## config.mk

```make
export PLATFORM = asap7
export DESIGN_NAME = seg_scan_mux
export DESIGN_NICKNAME = d
export VERILOG_FILES = /design/src/rtl/seg_scan_pkg.sv /design/src/rtl/seg_scan_mux_timer.sv /design/src/rtl/seg_scan_mux.sv
export SDC_FILE = /design/constraint.sdc
export NUM_CORES = 1
export LEC_CHECK = 0
export BUFFER_PORTS_ARGS = -buffer_cell BUFx3_ASAP7_75t_R
export CORE_ASPECT_RATIO = 0.6
export CORE_MARGIN = 1
export CORE_UTILIZATION = 60
export CORNER = TC
export CTS_CLUSTER_DIAMETER = 40
export CTS_CLUSTER_SIZE = 40
export DETAILED_ROUTE_END_ITERATION = 7
export GPL_ROUTABILITY_DRIVEN = 0
export HOLD_SLACK_MARGIN = 10.0
export PLACE_DENSITY = 0.82
export SLEW_MARGIN = 30
export SYNTH_ARGS = -nofsm -noshare
export SYNTH_HDL_FRONTEND = slang
export SYNTH_SLANG_ARGS = --single-unit
```

## constraint.sdc

```tcl
# times in ps, capacitances in fF
create_clock -name clk_i -period 600 [get_ports clk_i]
set_clock_uncertainty 5 [all_clocks]
set_input_delay 90 -clock clk_i [delete_from_list [all_inputs] [get_ports clk_i]]
set_output_delay 90 -clock clk_i [all_outputs]
set_load 3 [all_outputs]
```

## src/rtl/seg_scan_pkg.sv

```systemverilog
// Shared definitions for the multiplexed seven-segment scanner: state encoding,
// segment width and the logical segments-off pattern.
package seg_scan_pkg;

  localparam int unsigned SEG_W = 7;

  // Logical pattern: no segment lit. Physical polarity is applied by seg_drive().
  localparam logic [SEG_W-1:0] SEG_OFF = '0;

  typedef enum logic [1:0] {
    StIdle  = 2'd0,
    StBlank = 2'd1,
    StShow  = 2'd2
  } scan_state_e;

  function automatic logic [SEG_W-1:0] seg_drive(input logic [SEG_W-1:0] pat,
                                                 input bit               active_low);
    return active_low ? ~pat : pat;
  endfunction

endpackage

```

## src/rtl/seg_scan_mux_timer.sv

```systemverilog
// Per-slot cycle counter for the scanner. Counts 0..DIV-1 across one digit slot and
// flags the last dead-time cycle and the last cycle of the slot.
module scan_timer #(
  parameter int unsigned DIV   = 50000,
  parameter int unsigned BLANK = 16
) (
  input  logic clk_i,
  input  logic rst_ni,
  input  logic clr_i,
  output logic blank_end_o,
  output logic slot_end_o
);

  localparam int unsigned CntW = (DIV > 1) ? $clog2(DIV) : 1;

  logic [CntW-1:0] cnt_q, cnt_d;

  assign blank_end_o = (cnt_q == CntW'(BLANK - 1));
  assign slot_end_o  = (cnt_q == CntW'(DIV - 1));

  // Wraps at DIV-1 so the counter never exceeds its clog2(DIV) range.
  always_comb begin
    cnt_d = cnt_q;
    if (clr_i || slot_end_o) begin
      cnt_d = '0;
    end else begin
      cnt_d = cnt_q + CntW'(1);
    end
  end

  always_ff @(posedge clk_i) begin
    if (!rst_ni) begin
      cnt_q <= '0;
    end else begin
      cnt_q <= cnt_d;
    end
  end

endmodule

```

## src/rtl/seg_scan_mux.sv

```systemverilog
// Time-multiplexed seven-segment driver: double-buffered digit patterns, a
// blank/show scan FSM per digit slot, and registered physical-polarity outputs.
module seg_scan_mux
  import seg_scan_pkg::*;
#(
  parameter int unsigned N_DIG      = 2,
  parameter int unsigned DIV        = 50000,
  parameter int unsigned BLANK      = 16,
  parameter bit          ACTIVE_LOW = 1'b1
) (
  input  logic                   clk_i,
  input  logic                   rst_ni,
  input  logic [SEG_W*N_DIG-1:0] seg_in_i,
  input  logic                   load_i,
  input  logic                   enable_i,
  output logic [SEG_W-1:0]       seg_out_o,
  output logic [N_DIG-1:0]       dig_sel_o,
  output logic                   frame_done_o
);

  localparam int unsigned IdxW = (N_DIG > 1) ? $clog2(N_DIG) : 1;
  localparam logic [SEG_W-1:0] SegOffPhys = seg_drive(SEG_OFF, ACTIVE_LOW);
  localparam logic [N_DIG-1:0] DigOffPhys = ACTIVE_LOW ? {N_DIG{1'b1}} : {N_DIG{1'b0}};
  localparam logic [IdxW-1:0]  LastIdx    = IdxW'(N_DIG - 1);

  scan_state_e            state_q;
  logic [IdxW-1:0]        idx_q;
  logic [SEG_W*N_DIG-1:0] shadow_q, active_q;
  logic [SEG_W-1:0]       seg_out_q;
  logic [N_DIG-1:0]       dig_sel_q;
  logic                   frame_done_q;

  logic                   blank_end, slot_end, tmr_clr;
  logic [N_DIG-1:0]       dig_onehot, show_dig;
  logic [SEG_W-1:0]       show_seg;
  logic [SEG_W*N_DIG-1:0] frame_pat;

  assign tmr_clr = (state_q == StIdle) || !enable_i;

  scan_timer #(
    .DIV   (DIV),
    .BLANK (BLANK)
  ) u_timer (
    .clk_i       (clk_i),
    .rst_ni      (rst_ni),
    .clr_i       (tmr_clr),
    .blank_end_o (blank_end),
    .slot_end_o  (slot_end)
  );

  // A load on the boundary edge bypasses the shadow straight into the new frame.
  assign frame_pat = load_i ? seg_in_i : shadow_q;

  always_comb begin
    dig_onehot        = '0;
    dig_onehot[idx_q] = 1'b1;
    show_dig          = ACTIVE_LOW ? ~dig_onehot : dig_onehot;
    show_seg          = seg_drive(active_q[SEG_W*int'(idx_q) +: SEG_W], ACTIVE_LOW);
  end

  always_ff @(posedge clk_i) begin
    if (!rst_ni) begin
      state_q      <= StIdle;
      idx_q        <= '0;
      shadow_q     <= '0;
      active_q     <= '0;
      seg_out_q    <= SegOffPhys;
      dig_sel_q    <= DigOffPhys;
      frame_done_q <= 1'b0;
    end else begin
      frame_done_q <= 1'b0;
      if (load_i) begin
        shadow_q <= seg_in_i;
      end
      unique case (state_q)
        StIdle: begin
          seg_out_q <= SegOffPhys;
          dig_sel_q <= DigOffPhys;
          idx_q     <= '0;
          if (enable_i) begin
            state_q  <= StBlank;
            active_q <= frame_pat;
          end
        end
        StBlank: begin
          if (!enable_i) begin
            state_q   <= StIdle;
            idx_q     <= '0;
            seg_out_q <= SegOffPhys;
            dig_sel_q <= DigOffPhys;
          end else if (blank_end) begin
            state_q   <= StShow;
            seg_out_q <= show_seg;
            dig_sel_q <= show_dig;
          end else begin
            seg_out_q <= SegOffPhys;
            dig_sel_q <= DigOffPhys;
          end
        end
        StShow: begin
          if (!enable_i) begin
            state_q   <= StIdle;
            idx_q     <= '0;
            seg_out_q <= SegOffPhys;
            dig_sel_q <= DigOffPhys;
          end else if (slot_end) begin
            state_q   <= StBlank;
            seg_out_q <= SegOffPhys;
            dig_sel_q <= DigOffPhys;
            if (idx_q == LastIdx) begin
              idx_q        <= '0;
              frame_done_q <= 1'b1;
              active_q     <= frame_pat;
            end else begin
              idx_q <= idx_q + IdxW'(1);
            end
          end else begin
            seg_out_q <= show_seg;
            dig_sel_q <= show_dig;
          end
        end
        default: begin
          state_q   <= StIdle;
          idx_q     <= '0;
          seg_out_q <= SegOffPhys;
          dig_sel_q <= DigOffPhys;
        end
      endcase
    end
  end

  assign seg_out_o    = seg_out_q;
  assign dig_sel_o    = dig_sel_q;
  assign frame_done_o = frame_done_q;

endmodule

```

; After elaboration in Yosys (flattened, before gate mapping)
; Index checks and enable logic that the tools add are counted.
[classes]
add_sub_neg = 2
bitwise = 3
n_lt_le_gt_ge = 2
mul = 1
n_eq_ne = 11
reduce_logical = 11
n_shift = 1
n_mux = 30
[op_table]
columns = operator, count
row1 = 2-to-1 mux 14 bit, 5
row2 = 2-to-1 mux 7 bit, 4
row3 = one-hot mux 14 bit (2 select lines), 1
row4 = 2-to-1 mux 2 bit, 9
row5 = adder 16 x 1 -> 16 bit (second input constant), 1
row6 = == test 16 bit (second input constant), 1
row7 = == test 16 x 4 -> 1 bit (second input constant), 1
row8 = one-hot mux 7 bit (2 select lines), 1
row9 = variable part select 14 x 5 -> 7 bit, 1
row10 = != test 2 bit (second input constant), 4
row11 = inverter 7 bit, 1
row12 = 2-to-1 mux 1 bit, 6
row13 = one-hot mux 2 bit (3 select lines), 1
row14 = AND reduction 5 bit, 1
row15 = multiplier 3 x 1 -> 4 bit (first input constant), 1
row16 = one-hot mux 2 bit (2 select lines), 1
row17 = AND reduction 4 bit, 1
row18 = != test 3 x 2 -> 1 bit (second input constant), 1
row19 = != test 3 bit (second input constant), 1
row20 = AND reduction 3 bit, 1
row21 = == test 2 x 1 -> 1 bit (second input constant), 1
row22 = == test 2 bit (second input constant), 1
row23 = zero test 2 bit, 1
row24 = logical OR 1 bit, 2
row25 = 13 further kinds, 13
[word_totals]
output_inout_bits = 10
ff_bits = 57
in_bits = 18
wordCells = 69

; Logic depth before layout (Yosys ltp)
[depth]
word_depth = 8
ltp_mapped = 7
mapped_depth_nobuf = 4

; By module
; A second synthesis with hierarchy kept.
[unflattened]
cells_unflattened = 281
hier_area_um2 = 37.135
[modules_own_cells]
columns = mod, cells_each, seq_area_each_um2, area_per_inst_um2, instances
row1 = seg_scan_mux, 204, 11.956, 26.273, 1
row2 = scan_timer, 77, 4.666, 10.862, 1

; Worst setup path after synthesis
; Ideal clock, no wire load.
[synth_timing]
kind = register to register
start = reg u_timer.cnt_q[1]
end = reg active_q[13]
n_path_buf = 2
path_slack_ps = 302.8
period_less_slack_ps = 297.2
required_ps = 577.8
arrival_ps = 275.0
setup_ps = 17.2
stages_incl_launch_ff = 7
path_cell_list = DFFHQNx1 -> OR4x1 -> OR5x1 -> BUFx3 -> OAI21x1 -> BUFx3 -> AO21x2
[synth_via]
elab_chain_len = 3
[synth_lines]
columns = element, line
row1 = from (decl), seg_scan_mux_timer.sv:16  ; logic [CntW-1:0] cnt_q, cnt_d;
row2 = from (signal assigned), seg_scan_mux_timer.sv:35  ; cnt_q <= cnt_d;
row3 = == test 16 bit, seg_scan_mux_timer.sv:19  ; assign slot_end_o = (cnt_q == CntW'(DIV - 1));
row4 = != test 2 x 1 -> 1 bit (no line), -
row5 = AND reduction 5 bit (no line), -
row6 = to (signal assigned), seg_scan_mux.sv:82  ; active_q <= frame_pat;
row7 = to (signal assigned), seg_scan_mux.sv:113  ; active_q <= frame_pat;
row8 = to (decl), seg_scan_mux.sv:28  ; logic [SEG_W*N_DIG-1:0] shadow_q, active_q;
; Every way passes these cells.
; A chain may end at the register's enable or synchronous reset.

; Worst setup path in the final report
[layout_timing]
start = reg u_timer.cnt_q[0]
end = reg active_q[4]
; The elaborated chain is that of the path after synthesis.

==> run metrics <==
setup TNS 0 ps; H-Tree Level Count 3; worst endpoint data arrival time 428 ps; DRT Pass-1 Iters 3; max-cap viol count 0; outcome completed; WL/cell 1.79 um; post-synth cell types 26; M3 WL post-DR roughly 250 um; top_reg_cell synth DFFHQNx1; Ports 28; CTS resizes 0; most common cell after layout, fill and taps aside DFFHQNx1; critical path's top delay family simple AND/OR/NAND/NOR gates; slowest stage cell, crit path OR5x1; clock sink count 57; via count 2562; Worst Path Max Fanout 21; Final Cycle Share 64.2%; FP Rows 22; Die Span Y 8.23 um; commonest cells after routing, fill and taps aside DFFHQNx1, OA211x2, INVx1; asr flop ratio synth 0%; CTS buffer count 9; first-pass GRT wire length 1.00 mm; Worst setup SP type flip-flop; die area 102 um^2; vias in the first global route 2153; hold_ws 50.2 ps; Synth Register Bits 57; largest net degree at the start of global routing 34; Clock Tree Root BUFx2; pwr dens 5640 mW/mm^2; endpoints failing setup 0; Crit Path Category flip-flop to flip-flop; clock slew at reported path FFs between 30 and 40 ps; core area 61.3 um^2; cell leakage power 38.7 nW; fraction of layout cells with a size suffix above 1 between 40 and 50%; Total Wirelength roughly 630 um; Net Count, Synth 313; crit end category flip-flop; register area share after synthesis 42.8%; Avg Vias per Cell 7.30; Max stage delay on crit path 102 ps; Hold Crit Class input pin to flip-flop; post-synthesis cell area 38.8 um^2; Antenna diodes 0; number of remaining DRC errors 0; Syn Area/Cell 0.132 um^2; IR Drop Worst-Case VDD 2.78 mV; Worst Path Required 643 ps; RSZ-0062 raised after global routing false; CTS tree done; clk buf depth 2; Starting Density 63.4%; YS warnings 1; GRT Total Usage 7.77%; Initial DRC Count 72; Antenna Violating Nets Remaining 0; total gr overflow 0; # Post-CTS Setup Buffers 0; hold buffers post-CTS 0; post-detail-place hpwl 444 um; Crit path buffers/inverters 0; Layout area overhead 8.37%; Synth Instances 295; Cell Chain, Critical Path OR4x1, OR5x1, OAI21x1, AO21x2; fin crit period 385 ps; fmax 2590 MHz; Slew headroom approximately 54%; Fin. Hold Viols 0; Slew @ Worst Pin 147 ps; I/O Buffers 27; M4 wire len 73 um; Die Wd about 12 um; Slew Viols, Final 0; Final nets 320; Clock Latency Late Sink 61 ps; M2 wire length 286 um
## layer usage
metal / GRT usage [%] / vias up / share of wire, %
M1: - / 1036 / -
M2: 20.9 / 1352 / 46
M3: 11.5 / 153 / 40
M4: 3.68 / 21 / 12
M5: 2.67 / 0 / 2.4
M6: 0 / 0 / 0
M7: 0 / - / 0
## synthesized netlist by cell type (5+ instances only)
cell type	n	share of area (%)
AND2x2	22	5.0
AND3x1	11	2.5
AND4x1	5	1.3
AO21x2	10	2.6
BUFx2	27	5.1
DFFHQNx1	57	43
INVx1	30	3.4
NAND2x1	27	6.1
OA211x2	32	9.6
OA222x2	7	3.2
OAI21x1	9	2.7
OR3x1	19	4.3
OR4x1	7	1.8
OR5x1	5	1.5
## per-stage QoR
| step | util (%) | power (mW) | std cells | instance area [um^2] | setup WS, ps |
|---|---|---|---|---|---|
| after floorplan | - | 0.142 | 295 | 38.8 | 303 |
| after global placement | 65.1 | 0.144 | 333 | 39.9 | 228 |
| after detailed placement | 65.1 | 0.144 | 333 | 39.9 | 220 |
| after CTS | 68.2 | 0.237 | 349 | 41.8 | 219 |
| after global routing | 68.7 | 0.243 | 351 | 42.1 | 202 |
| final | 68.7 | 0.237 | 351 | 42.1 | 215 |
## cell type report
class / count / area (um^2)
repair buffers: 29 / 2.65
clock buffers: 14 / 1.78
multi-input cells: 175 / 18.3
well taps: 44 / 1.28
inverters: 30 / 1.31
clock inverters: 2 / 0.146
fillers: 323 / 19.2
flip-flops and latches: 57 / 16.6
## cells by family (layout without fill, tap and decap cells)
| logic type | count (synthesis) | after routing | share of synthesized area, % |
|---|---|---|---|
| AO/OA/AOI/OAI | 69 | 69 | 21.4 |
| XOR/XNOR | 4 | 4 | 1.65 |
| buffers and inverters | 63 | 75 | 10.1 |
| flip-flops | 57 | 57 | 42.8 |
| AND/OR/NAND/NOR | 102 | 102 | 24.1 |
## flip-flops by register name (all words and copies together) (netlist names)
register / cells
active_q: 14
shadow_q: 14
u_timer.cnt_q: 16
idx_q: 1
state_q: 2
dig_sel_o: 2
frame_done_o: 1
seg_out_o: 7
## where the power goes
group          internal (mW)  leakage, nW  total [mW]  switching, mW
combinational         0.0114         23.6      0.0210        0.00960
clock                 0.0551         2.47      0.0970         0.0419
sequential             0.117         12.6       0.119        0.00234
## path summary, 6_finish.rpt
check | start | end | slack, ps | depth (start not counted)
worst min-delay path | seg_in_i[13] | shadow_q[13] | 50 | 2
worst max register to register | u_timer.cnt_q[0] | active_q[4] | 215 | 4
worst min register to register | u_timer.cnt_q[3] | u_timer.cnt_q[3] | 68 | 2
worst max-delay path | u_timer.cnt_q[0] | active_q[4] | 215 | 4
Power figures use the tool's default switching activity.
